<file path="config.mk">
export PLATFORM = asap7
export DESIGN_NAME = program_sequencer
export DESIGN_NICKNAME = d
export VERILOG_FILES = /design/src/rtl/program_sequencer.sv
export SDC_FILE = /design/constraint.sdc
export NUM_CORES = 1
export LEC_CHECK = 0
export BUFFER_PORTS_ARGS = -buffer_cell BUFx4_ASAP7_75t_R
export CORE_ASPECT_RATIO = 0.75
export CORE_MARGIN = 1.2
export CORE_UTILIZATION = 35
export CORNER = BC
export DETAILED_ROUTE_END_ITERATION = 6
export HOLD_SLACK_MARGIN = 12.0
export PLACE_DENSITY_LB_ADDON = 0.1
export SLEW_MARGIN = 20
export SYNTH_ARGS = -nofsm -noshare
export SYNTH_HDL_FRONTEND = slang
export SYNTH_SLANG_ARGS = --single-unit
</file>
<file path="constraint.sdc">
# times in ps, capacitances in fF
create_clock -name clk -period 849 [get_ports clk]
set_input_delay 0 -clock clk [delete_from_list [all_inputs] [get_ports clk]]
set_output_delay 0 -clock clk [all_outputs]
set_load 1 [all_outputs]
</file>
<file path="src/rtl/program_sequencer.sv">
// Program counter sequencer with a bounded LIFO return stack.
// One action per edge, priority stall > ret > call > jmp > sequential.
module program_sequencer #(
   parameter int unsigned AW         = 16,
   parameter int unsigned DEPTH      = 4,
   parameter int unsigned RESET_ADDR = 0,
   parameter int unsigned INC        = 1
) (
   input  logic                         clk,
   input  logic                         rst,
   input  logic                         stall,
   input  logic                         jmp,
   input  logic                         abs,
   input  logic                         call,
   input  logic                         ret,
   input  logic [AW-1:0]                pc_write,
   output logic [AW-1:0]                pc_out,
   output logic [$clog2(DEPTH+1)-1:0]   sp,
   output logic                         stack_full,
   output logic                         stack_empty,
   output logic                         stack_err
);

   localparam int SPW = $clog2(DEPTH + 1);
   localparam int IW  = $clog2(DEPTH);

   logic [AW-1:0]  stack_mem [DEPTH];
   logic [AW-1:0]  seq_pc;
   logic [AW-1:0]  target;
   logic [AW-1:0]  next_pc;
   logic [SPW-1:0] next_sp;
   logic           push;
   logic           err_set;

   assign stack_full  = (sp == SPW'(DEPTH));
   assign stack_empty = (sp == SPW'(0));
   assign seq_pc      = pc_out + AW'(INC);
   assign target      = abs ? pc_write : (pc_out + pc_write);

   // Next-state selection; a failed call/ret still advances sequentially.
   always_comb begin
      next_pc = seq_pc;
      next_sp = sp;
      push    = 1'b0;
      err_set = 1'b0;
      if (stall) begin
         next_pc = pc_out;
      end else if (ret) begin
         if (stack_empty) begin
            err_set = 1'b1;
         end else begin
            next_pc = stack_mem[IW'(sp - SPW'(1))];
            next_sp = sp - SPW'(1);
         end
      end else if (call) begin
         if (stack_full) begin
            err_set = 1'b1;
         end else begin
            push    = 1'b1;
            next_pc = target;
            next_sp = sp + SPW'(1);
         end
      end else if (jmp) begin
         next_pc = target;
      end else begin
         next_pc = seq_pc;
      end
   end

   // PC, stack pointer and sticky error register.
   always_ff @(posedge clk or posedge rst) begin
      if (rst) begin
         pc_out    <= AW'(RESET_ADDR);
         sp        <= SPW'(0);
         stack_err <= 1'b0;
      end else begin
         pc_out <= next_pc;
         sp     <= next_sp;
         if (err_set) begin
            stack_err <= 1'b1;
         end
      end
   end

   // Return-address storage; a write racing reset is dropped so no partial push.
   always_ff @(posedge clk) begin
      if (push && !rst) begin
         stack_mem[IW'(sp)] <= seq_pc;
      end
   end

endmodule

</file>
# Word level (Yosys, flattened, before mapping)
# Memory sizes are Yosys's and may differ from the RTL's.
# Cells that the tools add are included.
# op_classes
eq_ne	3
bitwise_logic	1
n_mux	21
reduce_logical	5
add_sub_neg	4
# ops
operator	n
16-bit two-way mux	6
16-bit by 1-bit adder with 16-bit output (second input constant)	1
16-bit adder	1
3-bit two-way mux	4
1-bit two-way mux	11
2-bit inequality test (second input constant)	2
4-bit AND reduction	1
3-bit by 1-bit adder with 3-bit output (second input constant)	1
3-bit equality test (second input constant)	1
3-bit logical NOT	1
3-bit by 1-bit subtractor with 3-bit output (second input constant)	1
2-bit nonzero test	1
1-bit logical AND	1
1-bit logical NOT	1
1-bit inverter	1
# totals
output_inout_bits	22
memories	1
ff_bits	20
ramBits	64
input_bits	23
wordCells	38
# mem_list
memory	words	word_bits	read_ports	rd_clocked_by_memory_dff	wr	line_no	source
stack_mem	4	16	1	0	1	27	logic [AW-1:0] stack_mem [DEPTH];

# Longest topological paths before layout
# Gate-level depths: netlist of the first run.
# logic_depth
ltp_word	8
mapped_depth	13
depth_no_buf	12

# Worst setup path after synthesis of the first run
# No wires, ideal clock.
# synth_path
kind	register to register
from	reg pc_out[0]
to	reg pc_out[10]
setup_ps	14.8
t_arrival_ps	289.1
path_buffers	1
stages_incl_launch_ff	14
period_less_slack_ps	303.9
slack_ps	545.1
cell_sequence	DFFASRHQNx1 -> BUFx3 -> INVx1 -> AND2x2 -> FAx1 -> INVx1 -> MAJx2 -> AO221x1 -> AO22x1 -> AO221x1 -> XNOR2x2 -> AND2x2 -> XNOR2x2 -> OA211x2
# synth_via
elab_chain_cells	5
elab_cells_between_ends	8
classes_between	add/sub: 2; mux: 6
# synth_lines
element	line_no	source
start: declaration	17	output logic [AW-1:0] pc_out,
start signal: assignment	73	pc_out <= AW'(RESET_ADDR);
start signal: assignment	77	pc_out <= next_pc;
16-bit adder	38	assign target = abs ? pc_write : (pc_out + pc_write);
16-bit two-way mux	38	
16-bit two-way mux (on tied branches)	63, 56	
16-bit two-way mux	55	end else if (call) begin
16-bit two-way mux (*)	48	end else if (ret) begin
# Every way passes the cells marked *; elsewhere a longest branch is shown, timed or not.
# A chain may end at the register's enable or synchronous reset.

# Final worst setup path of the first run
# layout_path
from	reg pc_out[0]
to	reg pc_out[8]
# Same word-level chain as after synthesis.

==> flow_summary.toml, run 1 <==
[run_status]
outcome = "complete, no violations"

[placement]
dp_hpwl_um = 1480
place_ws_ps = 490.0
io_buffer_count = 44
placed_cell_area_um2 = 89.08
place_inst = 807
place.gp.congestion = 0.5545

[clock_network]
clkLatencyLatePin_ps = 50
clock-sinks = 84
clkSlewWorstSetupHoldPaths_ps = 21
cts_tree = "done"
cts_hold_buf = 40
clk_path_buf_depth = 2
cts_resized = 0
cts_made_buffers = 9
root_buffer = "BUFx4"
cts_setup_buffers = 0
cts_max_level = 3

[worst_hold_path]
worstHoldPathType = "in2reg"
hold_start = "pc_write[14]"
min_path_cells = 5
worstHoldEndpoint = "pc_out[14]"

[setup_path]
r2r_cells = 15
cp.arrival_ps = 412
regToRegStartpoint = "pc_out[0]"
cp_max_fo = 11
path_cells = "INVx1 > AND2x2 > FAx1 > INVx1 > MAJx2 > AO221x1 > AO22x1 > AO21x1 > XNOR2x2 > OAI21x1 > BUFx2 > AO21x1 > BUFx2 > AOI22x1 > BUFx2"
path_buf_inv = 5
reg2reg_to = "pc_out[8]"
crit_type = "reg2reg"
path_common_cell = "BUFx2"
cp-start-kind = "flop"
required_ps = 887
rrSetupSlack_ps = 475
critPathTopFamily = "compound AO/OA/AOI/OAI gates"
worstSetupEndpointType = "flop"
slowest_delay_ps = 70
crit_path_top_delay_cell = "DFFASRHQNx1"

[detailed_routing]
wl_per_cell_um = 2.368
drc_errors = 0
m2_length_um = 960
wl_um = 2044
antenna_left = 0
drtIter0Drc = 217
vias = 6455
wl_m3_um = 915
dr_wl_m4_um = 138
via_per_inst = 7.480
drt_pre_antenna_iters = 4

[yosys]
syn_inst = 692
synthTopCellsByArea = "DFFHQNx1 (22%), AO21x1 (11%), DFFASRHQNx1 (9.0%), XNOR2x2 (6.5%), NOR2x1 (6.1%)"
yosysTopAreaCell = "DFFHQNx1"
synth-async-reset-ratio_pct = 23.81
ys_seq_elements = 84
synth_top_area_share_pct = 22.15
synth.distinct_cells = 39
yosysSeqAreaShare_pct = 31.15
synth_area_per_cell_um2 = 0.1218
synthFlopType = "DFFHQNx1"
yosys_warnings = 1
synth_most_common_cell = "AO21x1"
syn_area_um2 = 84.26
synth_common_cells = "AO21x1 (109), DFFHQNx1 (64), INVx1 (63)"

[global_route]
grt.overflow.total = 0
grt_max_degree = 51
grt_pass1_vias = 5868
grt_pass1_wl_um = 3168
grt.total_usage_pct = 7.814

[cells_and_area]
drive_gt1_share_pct = 36.60
nNetsFinal = 785
num_antenna_cells = 0
final_area_um2 = 94.16
fin_cells = 863
area_growth_syn_to_layout_pct = 11.75

[power_and_ir_drop]
p_leak_nw = 56.86
ir_worst_vdd_uv = 1962
pwr_density_cell_mw_per_mm2 = 11330

[floorplan]
num_io_pins = 45
initial_core_util_pct = 35.74
fp.dieH_um = 15.84
rows = 49
die_w_um = 20.32
dieArea_um2 = 321.7
core_area_um2 = 235.8

[timing]
hold_viol_final = 0
fin_crit_ps = 374.0
finClkSkew_ps = 4.060
max_freq_ghz = 2.674
slew_viol_final = 0
worst_pin_slew_ps = 223.0
finalCritPeriodShare_pct = 44.06
slew_headroom_pct = 30.30
rsz0062_at_grt = "no"
setup_viol = 0
timing.final.ws_setup_ps = 475.0
fin_tns_setup_ps = 0

[job]
cap_violations = 0
## how the worst max path moves through the flow
| stage | startpoint | endpoint | slack, ps | cells past startpoint |
|---|---|---|---|---|
| after floorplan | pc_out[0] | pc_out[10] | 545 | 13 |
| after global routing | pc_out[0] | pc_out[8] | 461 | 15 |
| after detailed placement | sp[0] | stack_mem[0][3] | 490 | 6 |
| after global placement | sp[0] | pc_out[11] | 497 | 8 |
| after CTS | pc_out[0] | pc_out[8] | 476 | 15 |
| final | pc_out[0] | pc_out[8] | 475 | 15 |
## flip-flops by register name, summed over array words and instances, names as in the netlist
name	count
stack_mem	64
pc_out	16
sp	3
stack_err	1
## report_power, final
group	switching (mW)	total (mW)	internal (mW)
Clock	0.0538	0.115	0.0608
Combinational	0.272	0.609	0.337
Sequential	0.0734	0.343	0.269
Total	0.399	1.07	0.667
## metrics by stage
stage	hold WS [ps]	utilization [%]	power, mW
after floorplan	13.04	-	0.8585
after global placement	30.68	37.79	0.9455
after detailed placement	31.47	37.79	0.9475
after CTS	12.01	39.91	1.070
after global routing	13.12	39.94	1.107
final	13.48	39.94	1.066
## worst reg2reg max path: cells and delay by family (launching register included)
kind / cells / stage delay, ps
compound gates: 6 / 111
buf+inv: 5 / 86
flops: 1 / 70
fa+ha+maj: 2 / 45
xor+xnor: 1 / 26
simple gates: 1 / 25
## cell usage in the layout, fill, tap and decap left out, types with 3 or more instances in the layout
master       Yosys  final
NOR2x1          59     59
NAND2x1         44     44
AND3x1          14     14
BUFx4            0     53
AO22x1           6      6
MAJx2            4      4
OA211x2         26     26
DFFHQNx1        64     64
OR2x2           17     17
OA21x2          31     31
TIEHIx1          1     20
AND4x1           5      5
AOI21x1          5      5
AOI22x1          4      4
OR4x1            4      4
AO32x1           3      3
BUFx2           46     41
AND2x2          51     51
INVx1           63     63
OAI21x1         13     13
DFFASRHQNx1     20     20
OR3x1           23     23
XOR2x2           5      5
XNOR2x2         34     34
OA22x2           4      4
AO21x1         109    109
AO221x1         19     19
## layer usage
layer / vias up / part of all wire, % / global-route usage, %
M1: 2480 / - / -
M2: 3629 / 47 / 20.46
M3: 315 / 45 / 14.53
M4: 31 / 6.8 / 2.036
M5: 0 / 1.4 / 0.8864
M6: 0 / 0 / 0
M7: - / 0 / 0
## kinds of logic (layout without fill, tap and decap cells)
| group | after synthesis | in the layout | share of synthesized area, % |
|---|---|---|---|
| buffers and inverters | 110 | 164 | 7.354 |
| flip-flops | 84 | 84 | 31.15 |
| other | 1 | 20 | 0.05191 |
| XOR/XNOR | 40 | 40 | 7.631 |
| AO/OA/AOI/OAI | 230 | 230 | 29.54 |
| AND/OR/NAND/NOR | 222 | 222 | 23.41 |
| adder cells (fa/ha/maj) | 5 | 5 | 0.8652 |
## area by class of cell
cell class | instances | area (µm²)
Clock buffer | 13 | 1.939
Clock inverter | 2 | 0.1458
Fill cell | 1160 | 141.6
Inverter | 63 | 2.756
Multi-Input combinational cell | 497 | 51.77
Sequential cell | 84 | 26.24
Tap cell | 98 | 2.858
Tie cell | 20 | 0.8748
Timing Repair Buffer | 86 | 7.567
Note: power is estimated with default switching activity, not from simulation.
==> run 2, diff against run 1 <==
==> constraint.sdc (replaced) <==
# times in ps, capacitances in fF
create_clock -name clk -period 380 [get_ports clk]
set_input_delay 0 -clock clk [delete_from_list [all_inputs] [get_ports clk]]
set_output_delay 0 -clock clk [all_outputs]
set_load 1 [all_outputs]
==> run 2 against run 1 <==
  * Sequential share of layout area grew 0.061 points
  * Register-to-register slack lost 440 ps
  * Combinational power grew 130%
  * Sequential power grew 120%
  * Critical path depth is the same
  * Routed wire length grew 3.9%
  * Clock power grew 71%
  * Die area is the same
  * Setup slack lost 440 ps
==> flow_summary.toml, run 2 (synthesis results as in run 1) <==
[run_status]
outcome = "complete, no violations"

[power_and_ir_drop]
ir_worst_vdd_uv = 5114
p_leak_nw = 56.67
pwr_density_cell_mw_per_mm2 = 24850

[placement]
dp_hpwl_um = 1516
place_inst = 815
place.gp.congestion = 0.5495
io_buffer_count = 44

[setup_path]
cp.arrival_ps = 380
worstSetupEndpointType = "flop"
crit_type = "reg2reg"
required_ps = 415
cp-start-kind = "flop"
cp_max_fo = 6

[worst_hold_path]
worstHoldPathType = "in2async"

[detailed_routing]
drt_pre_antenna_iters = 3
antenna_left = 0
wl_per_cell_um = 2.449
drc_errors = 0
vias = 6488
drtIter0Drc = 173
wl_um = 2123
via_per_inst = 7.483

[global_route]
gr-usage-m3_pct = 15.25
grt_pass1_wl_um = 3235
grt.m2_usage_pct = 20.94
grt.overflow.total = 0
gr-usage-m4_pct = 1.878
grt.total_usage_pct = 8.031
top_usage_layer = "M2"
grt_max_degree = 49
grt_pass1_vias = 5825

[cells_and_area]
drive_gt1_share_pct = 36.93
num_antenna_cells = 0
area_growth_syn_to_layout_pct = 11.51
reg_top3 = "stack_mem: 64 flops, pc_out: 16 flops, sp: 3 flops"
fin_cells = 867
largest_register_ffs = 64
multi_input_comb_area_um2 = 51.77
layout_commonest_cell = "AO21x1"
register_area_um2 = 26.24
regMostFlops = "stack_mem"
final_cell_mix = "AO21x1 (109), DFFHQNx1 (64), INVx1 (63), NOR2x1 (59), BUFx4 (54)"
nNetsFinal = 788
fillCellCount = 1235

[timing]
worst_pin_slew_ps = 145.4
slew_viol_final = 0
fin_crit_ps = 344.5
hold_viol_final = 0
setup_viol = 0
finClkSkew_ps = 3.508
slew_headroom_pct = 54.57
finalCritPeriodShare_pct = 90.65
fin_tns_setup_ps = 0
rsz0062_at_grt = "no"
max_freq_ghz = 2.903

[clock_network]
clkSlewWorstSetupHoldPaths_ps = 21
cts_max_level = 3
cts_resized = 0
cts_made_buffers = 9
root_buffer = "BUFx4"
cts_tree = "done"
clkLatencyLatePin_ps = 50
clk_path_buf_depth = 2
clock-sinks = 84

[floorplan]
fp.dieH_um = 15.84
initial_core_util_pct = 35.74
num_io_pins = 45
die_w_um = 20.32
rows = 49
core_area_um2 = 235.8
dieArea_um2 = 321.7

[job]
cap_violations = 0
## run 2: worst paths after layout
path                            startpoint         endpoint  slack [ps]  depth (start not counted)
min                                    rst        stack_err          12                          4
max reg2reg                      pc_out[0]        pc_out[8]          36                         15
min reg2reg                stack_mem[3][2]  stack_mem[3][2]          45                          2
max                              pc_out[0]        pc_out[8]          36                         15
min in group clk                       jmp        pc_out[9]          13                          4
max in group asynchronous              rst        pc_out[5]         339                          4
## run 2: layout make-up
type	instances	area share, %
clock buffers	12	1.241
clock inverters	4	0.3414
inverters	63	2.933
multi-input cells	497	55.11
flip-flops and latches	84	27.93
well taps	98	3.042
tie cells	20	0.9311
repair buffers	89	8.473
## run 2: through the flow
| stage | worst slack, ps | power [mW] | cell area [µm²] | hold slack [ps] | utilization, % |
|---|---|---|---|---|---|
| floorplan | 76.11 | 1.918 | 85.09 | 13.04 | - |
| global placement | 67.78 | 2.122 | 89.84 | 30.23 | 38.11 |
| detailed placement | 65.65 | 2.124 | 89.84 | 31.79 | 38.11 |
| CTS | 39.32 | 2.341 | 93.88 | 12.02 | 39.82 |
| global route | 24.27 | 2.422 | 93.95 | 12.45 | 39.85 |
| finish | 35.52 | 2.334 | 93.95 | 11.51 | 39.85 |
## run 2: routing by layer
metal	up-vias	wire length, µm
M2	3679	994
M6	0	0
M3	294	968
M1	2488	-
M5	0	22
M4	27	138
M7	-	0
## run 2: critical path, stage by stage (launching register included)
cell and delay, ps:
DFFASRHQNx1 56, INVx1 22, AND2x2 23, FAx1 21
INVx1 12, MAJx2 23, AO221x1 20, AO22x1 28
AO21x1 25, XNOR2x2 24, OAI21x1 7, BUFx2 14
AO21x1 14, BUFx2 14, AOI22x1 9, BUFx2 16
## run 2: power breakdown
group | switching, mW | internal, mW | leakage (nW)
combinational | 0.628 | 0.759 | 43.6
clock | 0.121 | 0.0758 | 1.08
sequential | 0.149 | 0.601 | 12.0
total | 0.898 | 1.44 | 56.7
## run 2: what timing repair did
item | CTS | global route
hold buffers | 35 | 1
setup buffers | 0 | 0
hold endpoints to repair | 38 | 1
setup endpoints to repair | 0 | 0
